==> config.mk <==
export PLATFORM = asap7
export DESIGN_NAME = tl_cache_skid_latch
export DESIGN_NICKNAME = d
export VERILOG_FILES = /design/src/rtl/tl_cache_skid_latch.sv
export SDC_FILE = /design/constraint.sdc
export NUM_CORES = 1
export LEC_CHECK = 0
export ABC_AREA = 1
export BUFFER_PORTS_ARGS = -buffer_cell BUFx2_ASAP7_75t_R
export CAP_MARGIN = 30
export CORE_MARGIN = 2.5
export CORE_UTILIZATION = 59
export CORNER = WC
export CTS_CLUSTER_SIZE = 10
export DETAILED_ROUTE_END_ITERATION = 8
export GPL_TIMING_DRIVEN = 0
export PLACE_DENSITY = 0.83
export SYNTH_ARGS = -nofsm -noshare
export SYNTH_HDL_FRONTEND = slang
export SYNTH_SLANG_ARGS = --single-unit
==> constraint.sdc <==
# times in ps, capacitances in fF
create_clock -name clk_i -period 507 [get_ports clk_i]
set_clock_uncertainty 5 [all_clocks]
set_input_delay 50.7 -clock clk_i [delete_from_list [all_inputs] [get_ports clk_i]]
set_output_delay 50.7 -clock clk_i [all_outputs]
set_load 2 [all_outputs]
==> src/rtl/tl_cache_skid_latch.sv <==
// TL -> cache-stage pipeline latch: 2-entry skid buffer with registered ready, kill flush.
// Optional saturating stall/bubble counters are enabled by defining TL_LATCH_STATS_EN.
module tl_cache_skid_latch #(
  parameter int ADDR_W = 20,
  parameter int DATA_W = 32,
  parameter int XLEN   = 32,
  parameter int WAYS   = 4,
  localparam int WAY_W = (WAYS > 1) ? $clog2(WAYS) : 1
`ifdef TL_LATCH_STATS_EN
  , parameter int CNT_W = 16
`endif
) (
  input  logic              clk_i,
  input  logic              rsn_i,
  input  logic              kill_i,
  input  logic              tl_valid_i,
  output logic              tl_ready_o,
  input  logic [ADDR_W-1:0] tl_addr_i,
  input  logic              tl_rqst_byte_i,
  input  logic              tl_miss_i,
  input  logic              tl_buffer_hit_i,
  input  logic              tl_int_write_enable_i,
  input  logic [WAY_W-1:0]  tl_hit_way_i,
  input  logic [WAY_W-1:0]  tl_lru_way_i,
  input  logic [DATA_W-1:0] tl_buffer_data_i,
  input  logic [XLEN-1:0]   tl_write_addr_i,
  input  logic [XLEN-1:0]   tl_pc_i,
  output logic              c_valid_o,
  input  logic              c_ready_i,
  output logic [ADDR_W-1:0] c_addr_o,
  output logic              c_rqst_byte_o,
  output logic              c_miss_o,
  output logic              c_buffer_hit_o,
  output logic              c_int_write_enable_o,
  output logic [WAY_W-1:0]  c_hit_way_o,
  output logic [WAY_W-1:0]  c_lru_way_o,
  output logic [DATA_W-1:0] c_buffer_data_o,
  output logic [XLEN-1:0]   c_write_addr_o,
  output logic [XLEN-1:0]   c_pc_o,
  output logic [1:0]        occ_o
`ifdef TL_LATCH_STATS_EN
  , output logic [CNT_W-1:0] stall_cnt_o,
  output logic [CNT_W-1:0]  bubble_cnt_o
`endif
);

  // Handshake: a beat moves when valid && ready are both high at a rising clk_i;
  // valid never waits on ready, and tl_ready_o is a pure register (no path from c_ready_i).
  localparam int PW = ADDR_W + 4 + 2 * WAY_W + DATA_W + 2 * XLEN;

  typedef enum logic [1:0] {
    EMPTY = 2'd0,
    ONE   = 2'd1,
    FULL  = 2'd2
  } state_t;

  state_t          state_q;
  logic            ready_q;
  logic [PW-1:0]   main_q;
  logic [PW-1:0]   skid_q;
  logic [PW-1:0]   in_pl;
  logic            in_xfer;
  logic            out_xfer;

  assign in_pl = {tl_addr_i, tl_rqst_byte_i, tl_miss_i, tl_buffer_hit_i,
                  tl_int_write_enable_i, tl_hit_way_i, tl_lru_way_i,
                  tl_buffer_data_i, tl_write_addr_i, tl_pc_i};

  assign {c_addr_o, c_rqst_byte_o, c_miss_o, c_buffer_hit_o,
          c_int_write_enable_o, c_hit_way_o, c_lru_way_o,
          c_buffer_data_o, c_write_addr_o, c_pc_o} = main_q;

  assign tl_ready_o = ready_q;
  assign c_valid_o  = (state_q != EMPTY);
  assign occ_o      = state_q;
  assign in_xfer    = tl_valid_i && ready_q;
  assign out_xfer   = c_valid_o && c_ready_i;

  always_ff @(posedge clk_i or negedge rsn_i) begin
    if (!rsn_i) begin
      state_q <= EMPTY;
      ready_q <= 1'b1;
      main_q  <= '0;
      skid_q  <= '0;
    end else if (kill_i) begin
      // Kill wins over everything, including a beat accepted in this same cycle.
      state_q <= EMPTY;
      ready_q <= 1'b1;
      main_q  <= '0;
      skid_q  <= '0;
    end else begin
      case (state_q)
        EMPTY: begin
          if (in_xfer) begin
            main_q  <= in_pl;
            state_q <= ONE;
          end
        end
        ONE: begin
          if (in_xfer && out_xfer) begin
            main_q <= in_pl;
          end else if (in_xfer) begin
            skid_q  <= in_pl;
            state_q <= FULL;
            ready_q <= 1'b0;
          end else if (out_xfer) begin
            state_q <= EMPTY;
          end
        end
        FULL: begin
          if (out_xfer) begin
            main_q  <= skid_q;
            state_q <= ONE;
            ready_q <= 1'b1;
          end
        end
        default: begin
          state_q <= EMPTY;
          ready_q <= 1'b1;
        end
      endcase
    end
  end

`ifdef TL_LATCH_STATS_EN
  always_ff @(posedge clk_i or negedge rsn_i) begin
    if (!rsn_i) begin
      stall_cnt_o  <= '0;
      bubble_cnt_o <= '0;
    end else begin
      if (c_valid_o && !c_ready_i && (stall_cnt_o != {CNT_W{1'b1}}))
        stall_cnt_o <= stall_cnt_o + 1'b1;
      if (!c_valid_o && (bubble_cnt_o != {CNT_W{1'b1}}))
        bubble_cnt_o <= bubble_cnt_o + 1'b1;
    end
  end
`endif

endmodule

# Yosys cells after proc, flatten, opt, wreduce, memory -nomap -nowiden
# Cells that the tools add are included.
# word_totals
input_bits	129
reg_bits	251
# op_classes
n_eq_ne	10
n_reduce_logical	12
muxes	20
# ops
operator	count
two-way mux 124 bit	7
one-hot mux 124 bit (3 select lines)	1
!= test 3 bit, second input constant	5
two-way mux 2 bit	6
AND reduction 4 bit	3
one-hot mux 2 bit (3 select lines)	1
nonzero test 2 bit	3
two-way mux 1 bit	4
!= test 2 bit, second input constant	2
!= test 4 bit, second input constant	1
nonzero test 4 bit	1
logical AND 1 bit	3
one-hot mux 1 bit (3 select lines)	1
AND reduction 3 bit	1
equality test 2 x 1 -> 1 bit, second input constant	1
equality test 2 bit, second input constant	1
logical NOT 2 bit	1

# Depth between registers and ports, before layout
# Gate-level depths: netlist of run 1.
# logic_depth
word_depth	7
mapped_depth	10

# Least setup slack after synthesis of run 1
# Ideal clock, no wire load.
# synth_path
kind	register to register
startpoint	register state_q[1] (netlist: occ_o[1])
endpoint	register skid_q[100]
path_stages_with_launch	9
setup_ps	38.1
setup_slack_ps	111.2
t_arrival_ps	352.7
required_time_ps	463.9
path_cell_list	DFFASRHQNx1 > BUFx3 > NAND3x1 > NOR2x1 > NOR2x1 > BUFx3 > BUFx3 > NAND2x1 > OAI21x1
# synth_between
elab_chain_len	5
word_cells_on_any_way	7
classes_between	eq/ne (2); reduce/logical (5)
# synth_rtl
item	line_no	source
from (decl)	57	state_t state_q;
from (signal assigned)	81	state_q <= EMPTY;
from (signal assigned)	87	state_q <= EMPTY;
from (signal assigned)	96	state_q <= ONE;
nonzero test 2 bit	74	assign c_valid_o = (state_q != EMPTY);
logical AND 1 bit	77	assign out_xfer = c_valid_o && c_ready_i;
logical AND 1 bit	100	if (in_xfer && out_xfer) begin
!= test 2 bit (no source line)	-	
AND reduction 3 bit (no source line) *	-	
to (signal assigned)	103	skid_q <= in_pl;
to (decl)	60	logic [PW-1:0] skid_q;
# Mark *: on every way between the ends. The rest lies on a longest branch, timed or not.
# A chain may end at the register's enable or synchronous reset.

# Worst setup path in the final report of run 1
# layout_path
startpoint	register state_q[0] (netlist: occ_o[0])
endpoint	output occ_o[0]
# layout_lines
item	line_no	source
to (decl)	40	output logic [1:0] occ_o
# No word-level cell between the ends.

==> impl_results.md, run 1 <==
- GRT Total Usage: between 10% and 20%
- Placed insts: 2476
- Worst setup EP type: output port
- Top cell type's share of synthesized area: between 30% and 40%
- Die H: 25.8 um
- Nets: around 2.9k
- Net Sw Frac: 42.2%
- Final min period: about 480 ps
- Setup TNS: 0 ps
- Crit-path cells: BUFx3 > INVx4 > BUFx3 > BUFx2
- Final setup vio count: 0
- Clk sink count: roughly 250
- Worst setup SP type: flop
- NetSw: 0.701 mW
- Power per Cell Area: 5080 mW/mm^2
- Post-synthesis average cell area: about 0.14 sq um
- Core Rows: 76
- Critical path type: reg -> out
- Via Count: a little under 20k
- Crit-path max FO: 19
- Max cap viols: 0
- Core box area: ~420 sq um
- Final std cells w/o fill: 2914
- Status: completed
- Mapped Area: between 200 and 300 sq um
- Seq pwr share: 29.1%
- Max stage delay on crit path: about 85 ps
- Initial Util: roughly 60%
- Placement-stage cell area: slightly below 300 sq um
- Syn-to-layout area delta: 28.5%
- Post-layout instance area: between 300 and 400 sq um
- Sequential fraction of the synthesis area: a little under two fifths
- Final ANT Viol Nets: 0
- Fmax: 2070 MHz
- Worst IR Drop VDD: roughly 2700 uV
- Share of post-route cells with drive strength above 1: a little under a third
- First-pass detailed-route iteration total: 6
- M4 wire len: roughly 820 um
- Die Wd: around 26 um
- Unique masters post-synth: 24
- Avg Vias per Cell: just under 7
- Worst path arrival time: approximately 430 ps
- Pint: 0.956 mW
- Hold Path Class: in -> reg
- Routed M3 length: ~3.2 mm
- Critical Path RT: between 400 and 500 ps
- Final count of hold timing violations: 0
- Max-Slew Margin vs Limit: between 50% and 60%
- Synthesized flop and latch total: 251
- RSZ-0062 raised after global routing: no
- Max Slew Vio Count: 0
- RD Place Congestion: roughly 0.6
- DRC viols: 0
- Synth Instances: roughly 1.8k
- Most frequent cell on the critical path: BUFx3
- DRT Wirelength: around 6.4 mm
- Clock slew at reported path FFs: roughly 23 ps
- Clock power share: around 25%
- Layout Utilization: about three quarters
- M2 wire length: 2.02 mm
- Worst-Margin Slew: between 100 and 150 ps
- I/O Buffers: 256
- Die area: approximately 660 sq um
- Worst-skew pair later-pin latency: 142 ps
- Slowest CP cell: DFFASRHQNx1
- Vias in the first global route: roughly 19k
- Num CTS Buffers: 34
- CTS root buffer: BUFx4
- Wire length per cell: roughly 2.2 um
- Period utilization: a little over nine tenths
- Pin count of the biggest net entering global routing: just over 60
- Global-route wire length before repair: roughly 9.9 mm
- Logic gate share of total power: ~46%
- Largest area contributor in the netlist: DFFASRHQNx1
- Initial drt markers: 297
- Hold_ws: 16.1 ps
- Maximum buffer depth of the clock tree: 3
- Antenna fix cells: 0
- TritonCTS clock tree: done
- Global route overflow: 0
- Pleak: 3010 nW
- Synth top area cells: DFFASRHQNx1 (37%), OAI21x1 (17%), NAND3x1 (16%)
- Detailed Place HPWL: about 4.5 mm
- CTS H-tree lvls: 2
- Yosys synthesis warning count: 1
- Io pins: approximately 260
## through the flow
stage	power, mW	setup slack (ps)
2_1_floorplan	1.04	111
6_report	1.66	23.8
3_5_place_dp	1.21	51.2
5_1_grt	1.72	1.70
4_1_cts	1.66	-15.1
3_3_place_gp	1.20	-563
## metal layers
layer / track usage, % / up-vias / part of all wire [%]
M5: 3.69 / 0 / 4.9
M3: 23.6 / 1378 / 50
M6: 0 / 0 / 0
M7: 0 / - / 0
M2: 24.3 / 10800 / 32
M1: - / 7396 / -
M4: 3.64 / 231 / 13
## logic make-up after synthesis
logic type	Yosys count	share of synthesized area [%]
flip-flops	251	37.4
other	1	0.0172
AND/OR/NAND/NOR	635	29.1
AO/OA/AOI/OAI	504	23.1
buffers and inverters	423	10.3
## placed cells by master, fill, tap and decap left out, types with 2 or more instances in the layout
cell type | Yosys | routed
AOI21x1 | 126 | 126
BUFx10 | 0 | 3
BUFx12f | 3 | 4
BUFx2 | 90 | 739
BUFx24 | 0 | 4
BUFx3 | 43 | 38
BUFx4 | 0 | 5
BUFx4f | 13 | 15
BUFx6f | 14 | 15
BUFx8 | 0 | 38
DFFASRHQNx1 | 251 | 251
INVx1 | 252 | 252
INVx2 | 4 | 4
INVx4 | 1 | 2
NAND2x1 | 377 | 377
NAND3x1 | 249 | 249
NOR2x1 | 4 | 4
NOR3x1 | 2 | 2
OAI21x1 | 376 | 376
TIEHIx1 | 1 | 251
## cells in the mapped netlist
| cell type | instances |
|---|---|
| DFFASRHQNx1 | 251 |
| NAND2x1 | 377 |
| INVx3 | 1 |
| INVx4 | 1 |
| AND3x1 | 1 |
| NOR2x1 | 4 |
| AO21x1 | 1 |
| BUFx12f | 3 |
| BUFx3 | 43 |
| TIEHIx1 | 1 |
| BUFx6f | 14 |
| NAND3x1 | 249 |
| INVx2 | 4 |
| NOR3x1 | 2 |
| INVx1 | 252 |
| BUFx2 | 90 |
| INVx5 | 1 |
| AOI21x1 | 126 |
| BUFx4f | 13 |
| NAND2x2 | 1 |
| NOR2x2 | 1 |
| BUFx5 | 1 |
| AOI211x1 | 1 |
| OAI21x1 | 376 |
## sequential cells by signal, summed over array words and instances (netlist names)
register	flops
skid_q	124
tl_ready_o	1
occ_o	2
main_q	124
## final timing paths
path	startpoint	slack (ps)	end	cells after the start
min in group asynchronous	rsn_i	25	main_q[13]	6
max in group asynchronous	rsn_i	266	skid_q[49]	8
max	occ_o[0]	24	occ_o[0]	4
min	tl_pc_i[26]	16	skid_q[26]	6
min reg2reg	main_q[34]	88	main_q[34]	3
max reg2reg	occ_o[0]	28	skid_q[18]	9
## area by class of cell
| type | count | area (sq um) |
|---|---|---|
| buffer | 160 | 14.7 |
| tap | 152 | 4.43 |
| inverter | 259 | 11.5 |
| fill | 1847 | 97.7 |
| sequential | 251 | 95.1 |
| clock buffer | 58 | 8.54 |
| multi-input combinational | 1139 | 133 |
| timing repair buffer | 644 | 48.6 |
| tie | 251 | 11.0 |
## worst max-delay path, delay by kind of cell (launching register included)
| kind | cells | cell delay [ps] |
|---|---|---|
| buf+inv | 4 | 198 |
| flops | 1 | 85 |
## what timing repair did
action	in CTS	in global routing
hold endpoints to repair	399	4
setup endpoints to repair	3	23
hold buffers	382	2
setup buffers	0	0
## power by group through the flow
stage	logic [mW]	clock network, mW	registers (mW)
after floorplan	0.551	0	0.488
after global placement	0.712	0	0.492
after detailed placement	0.724	0	0.491
after CTS	0.766	0.412	0.483
after global routing	0.805	0.429	0.487
final	0.768	0.410	0.483
Note: power is estimated with default switching activity, not from simulation.
==> inputs of run 2 (changes only) <==
CORE_MARGIN = 1   (was 2.5)
==> run 2 against run 1 <==
  * Worst setup slack worse by 14 ps
  * Worst hold slack got worse by 3.2 ps
  * Sequential power is essentially flat
  * Non-clock buffer count fell by 4
  * Maximum frequency down 2.8%
  * Clock power hardly changed
  * Clock-buffer cell count is 1 lower
  * Via count down 1.7%
  * Largest cell class unchanged
==> impl_results.md, run 2 (synthesis gave the netlist of run 1 again) <==
- RSZ-0062 raised after global routing: yes
- Fmax: 2010 MHz (-2.8%)
- DRC viols: 0 (unchanged)
- Post-layout instance area: 326 sq um (-0.23%)
- Worst setup SP type: flop
- Antenna fix cells: 0 (unchanged)
- Worst-Margin Slew: 158 ps (+18.8 ps)
- Wire length per cell: 2.02 um (-7.5%)
- Worst-skew pair later-pin latency: 141 ps (about the same)
- Placement-stage cell area: 290 sq um (-0.15%)
- Avg Vias per Cell: 6.68 (-1.5%)
- Share of post-route cells with drive strength above 1: 31.4% (-0.12 points)
- FF-to-FF Start: occ_o[0]
- Final setup vio count: 0 (unchanged)
- TritonCTS clock tree: done
- Initial Util: 59.9% (unchanged)
- Most frequent cells in the layout: BUFx2 (735), NAND2x1 (377), OAI21x1 (376)
- Layout Utilization: 76.8% (-0.18 points)
- Multi-input gate area: 133 sq um (unchanged)
- Detailed Place HPWL: 4.14 mm (-8.7%)
- Period utilization: 98.0% (+2.7 points)
- Hold path startpoint: kill_i
- Io pins: 257 (unchanged)
- Filler instances: 1954 (+5.8%)
- Hold Path Class: in -> reg
- GRT Total Usage: 14.0% (+2.6 points)
- Vias in the first global route: 18.6k (+0.075%)
- Critical path type: reg -> reg
- Max-Slew Margin vs Limit: 50.6% (-5.9 points)
- Most common cell after layout, fill and taps aside: BUFx2
- Power per Cell Area: 5070 mW/mm^2 (-0.25%)
- Maximum buffer depth of the clock tree: 3 (unchanged)
- Critical Path RT: 607 ps (+156 ps)
- Worst path arrival time: 597 ps (+170 ps)
- Max Slew Vio Count: 0 (unchanged)
- Final std cells w/o fill: 2909 (-0.17%)
- Clk sink count: 251 (unchanged)
- Placed insts: 2475 (-0.040%)
- Routed M3 length: 3.02 mm (-5.5%)
- Core box area: 424 sq um (unchanged)
- Via Count: 19.4k (-1.7%)
- Max stage delay on crit path: 82 ps (-3 ps)
- Max cap viols: 0 (unchanged)
- I/O Buffers: 256 (unchanged)
- M4 wire len: 740 um (-9.8%)
- Final ANT Viol Nets: 0 (unchanged)
- Most frequent cell on the critical path: BUFx3
- Clock slew at reported path FFs: 22 ps (about the same)
- Pleak: 2990 nW (-0.56%)
- CTS H-tree lvls: 2 (unchanged)
- RD Place Congestion: 0.584 (-3.3%)
- Crit-path max FO: 19 (unchanged)
- M2 wire length: 1.89 mm (-6.9%)
- CTS root buffer: BUFx4
- Slowest CP cell: DFFASRHQNx1
- Die H: 22.8 um (-12%)
- First-pass detailed-route iteration total: 4 (-2)
- Syn-to-layout area delta: 28.2%
- Register Area: 95.1 sq um (unchanged)
- Initial drt markers: 302 (+1.7%)
- Nets: 2865 (-0.14%)
- Global-route wire length before repair: 9.39 mm (-5.4%)
- Die Wd: 22.8 um (-12%)
- DRT Wirelength: 5.87 mm (-7.6%)
- Final min period: 497 ps (+13.8 ps)
- Core Rows: 76 (unchanged)
- Die area: 518 sq um (-22%)
- Pin count of the biggest net entering global routing: 73 (+20%)
- Total power: 1.65 mW (-0.48%)
- Global route overflow: 0 (unchanged)
- Final count of hold timing violations: 0 (unchanged)
- Worst IR Drop VDD: 2720 uV (about the same)
- Status: completed
- Worst setup startpoint: occ_o[0]
- Worst setup EP type: flop
- Num CTS Buffers: 34 (unchanged)
- Crit-path cells: BUFx3 > INVx4 > NAND2x1 > NOR2x1 > NOR2x1 > BUFx3 > BUFx3 > NAND2x1 > OAI21x1
==> run 2: layer usage <==
metal / GRT usage, % / part of all wire (%) / up-vias
M7: 0 / 0 / -
M6: 0 / 0 / 0
M5: 3.45 / 3.8 / 0
M4: 3.50 / 13 / 204
M3: 30.0 / 51 / 1289
M2: 31.1 / 32 / 10500
M1: - / - / 7387
==> run 2: layout make-up <==
class / instances / share of cell area [%]
multi-input cells: 1139 / 40.7
flip-flops and latches: 251 / 29.2
repair buffers: 642 / 14.8
plain buffers: 158 / 4.40
inverters: 259 / 3.54
tie cells: 251 / 3.37
clock buffers: 57 / 2.64
well taps: 152 / 1.36
==> run 2: timing repair <==
action                                 CTS  global route
cloned                                   0             0
setup endpoints to repair                3             2
hold buffers                           382             1
setup buffers                            0             0
endpoints found under the hold margin  325             4
==> run 2: final timing paths <==
check                                   to  slack [ps]  cells past startpoint
worst max-delay path            skid_q[11]          10                      9
worst min-delay path              occ_o[0]          13                      6
worst max register to register  skid_q[11]          10                      9
worst min register to register  main_q[62]          88                      3
max in group asynchronous       skid_q[57]         318                      8
min in group asynchronous       skid_q[98]          26                      6
==> run 2: power by group <==
| group | leakage, nW | total [mW] | switching (mW) | internal, mW |
|---|---|---|---|---|
| combinational | 2300 | 0.758 | 0.507 | 0.249 |
| sequential | 533 | 0.483 | 0.0226 | 0.460 |
| clock | 157 | 0.411 | 0.164 | 0.247 |
==> run 2: metrics by stage <==
step / setup TNS [ps] / hold WS (ps) / worst slack (ps)
6_report: 0 / 12.8 / 10.0
5_1_grt: -1.93 / 5.04 / -0.737
2_1_floorplan: 0 / 2.86 / 111
4_1_cts: 0 / 0.456 / 3.13
3_5_place_dp: 0 / 72.4 / 42.2
3_3_place_gp: -86781 / 88.4 / -546
==> run 2: worst max-delay path, delay by kind of cell, from the launching register on <==
family                 cells  cell delay [ps]
AOI/OAI and AO/OA          1               16
buffers and inverters      4              206
DFF                        1               82
and+or+nand+nor            4              144
==> inputs of run 3 (changes only) <==
CORE_ASPECT_RATIO = 0.7   (was not set)
==> run 3 against run 2 <==
  * Clock-buffer cell count is 27 lower
  * Final cell count down 1.7%
  * Core utilization down 0.59 points
  * Via count grew 2.2%
  * First-iteration DRC count rose by 7.6%
==> impl_results.md, run 3 (synthesis gave the netlist of run 1 again) <==
- Setup ws final: 16.7 ps (+6.70 ps)
- Final std cells w/o fill: 2861 (-1.7%)
- M2 wire length: 2.00 mm (+6.3%)
- Routed M3 length: 3.08 mm (+2.1%)
- Pin count of the biggest net entering global routing: 70 (-4.1%)
- Io pins: 257 (unchanged)
- Die area: 519 sq um (+0.26%)
- Most frequent cells in the layout: BUFx2 (724), NAND2x1 (377), OAI21x1 (376)
- Syn-to-layout area delta: 28.4%
- Worst setup EP type: output port
- Worst-skew pair later-pin latency: 146 ps (+5 ps)
- Final count of hold timing violations: 0 (unchanged)
- DRT Wirelength: 6.03 mm (+2.7%)
- Vias in the first global route: 18.8k (+1.3%)
- Worst IR Drop VDD: 2550 uV (-6.0%)
- Pleak: 3040 nW (+1.7%)
- Maximum buffer depth of the clock tree: 3 (unchanged)
- Critical path type: reg -> out
- Max-Slew Margin vs Limit: 57.1% (+6.4 points)
- Critical Path RT: 451 ps (-156 ps)
- Max cap viols: 0 (unchanged)
- Nets: 2861 (-0.14%)
- First-pass detailed-route iteration total: 7 (+3)
- Share of post-route cells with drive strength above 1: 30.8% (-0.60 points)
- Antenna fix cells: 0 (unchanged)
- Global route overflow: 0 (unchanged)
- Placed insts: 2452 (-0.93%)
- Worst path arrival time: 435 ps (-163 ps)
- Via Count: 19.9k (+2.2%)
- Final setup vio count: 0 (unchanged)
- Final min period: 490 ps (-6.70 ps)
- Slowest CP cell: DFFASRHQNx1
- Wire length per cell: 2.11 um (+4.5%)
- Fmax: 2040 MHz (+1.4%)
- CTS root buffer: BUFx8
- Num CTS Buffers: 29 (-15%)
- Period utilization: 96.7% (-1.3 points)
- DRC viols: 0 (unchanged)
- GRT Total Usage: 14.0% (+0.034 points)
- Pre-CTS setup slack: 46.5 ps (+4.25 ps)
- Most common cell after layout, fill and taps aside: BUFx2
- Clk sink count: 251 (unchanged)
- Final ANT Viol Nets: 0 (unchanged)
- Max Slew Vio Count: 0 (unchanged)
- Die H: 19.4 um (-15%)
- CTS H-tree lvls: 1 (-1)
- Max stage delay on crit path: 86 ps (+4 ps)
- Initial Util: 59.4% (-0.55 points)
- Setup bufs post-CTS: 0 (unchanged)
- RSZ-0062 raised after global routing: no
- TritonCTS clock tree: done
- Most frequent cell on the critical path: BUFx3
- Die Wd: 26.8 um (+18%)
- Core box area: 428 sq um (+0.92%)
- Worst-Margin Slew: 137 ps (-20.6 ps)
- Crit-path cells: BUFx3 > INVx2 > BUFx3 > BUFx2
- Avg Vias per Cell: 6.94 (+3.9%)
- Clock slew at reported path FFs: 18 ps (-4 ps)
- Crit-path max FO: 10 (-9)
- M4 wire len: 691 um (-6.6%)
- Power per Cell Area: 5300 mW/mm^2 (+4.6%)
- Detailed Place HPWL: 4.18 mm (+1.1%)
- RD Place Congestion: 0.556 (-4.8%)
- Worst setup SP type: flop
- Hold Path Class: in -> async
- I/O Buffers: 256 (unchanged)
- Core Rows: 64 (-16%)
- Global-route wire length before repair: 9.52 mm (+1.4%)
- Status: completed
- Initial drt markers: 325 (+7.6%)
[run 3: changes by cell type in the layout (fill, tap and decap cells not counted), sizes merged]
cell,delta
INV,+1
BUF,-26
CKINVDC,+1
[run 3: critical path: cells and delay by family (launching register included)]
| family | cells | cell delay (ps) |
|---|---|---|
| flip-flops | 1 | 86 |
| buffers and inverters | 4 | 204 |
[run 3: path summary, 6_finish.rpt]
path / to / from / slack (ps) / depth (start not counted)
worst min register to register: main_q[57] / main_q[57] / 89 / 3
worst max register to register: skid_q[84] / occ_o[0] / 28 / 9
min in group clk_i: skid_q[123] / tl_addr_i[19] / 6 / 5
worst max-delay path: occ_o[1] / occ_o[1] / 17 / 4
max in group asynchronous: main_q[13] / rsn_i / 215 / 8
worst min-delay path: main_q[64] / rsn_i / 5 / 5
[run 3: where the power goes]
part / internal, mW / total (mW) / switching, mW
clock network: 0.297 / 0.485 / 0.188
registers: 0.461 / 0.485 / 0.0233
logic: 0.251 / 0.761 / 0.507
[run 3: area by class of cell]
type,instances,area (sq um)
multi-input combinational,1139,133
clock buffer,30,8.94
tap,128,3.73
tie,251,11.0
clock inverter,2,0.467
inverter,259,11.5
buffer,160,14.6
timing repair buffer,641,48.2
sequential,251,95.1
fill,1937,102
[run 3: what timing repair did]
item / 4_1_cts / 5_1_grt
endpoints found under the hold margin: 380 / 0
hold buffers: 381 / 0
endpoints found under the setup margin: 3 / 1
[run 3: through the flow]
stage	hold WS (ps)	cell area (sq um)	util [%]	total power [mW]	TNS (ps)
finish	4.72	326	76.2	1.73	0
detailed placement	65.0	289	67.6	1.21	0
global route	1.08	326	76.2	1.79	0
global placement	88.6	288	67.2	1.20	-90642
CTS	0.714	326	76.2	1.73	-8.55
floorplan	2.86	265	-	1.04	0
[run 3: per-layer routing]
metal / GRT usage [%] / up-vias / part of all wire [%]
M7: 0 / - / 0
M6: 0 / 0 / 0
M4: 2.97 / 251 / 11
M3: 29.9 / 1405 / 51
M5: 2.98 / 0 / 4.2
M2: 32.2 / 10800 / 33
M1: - / 7359 / -
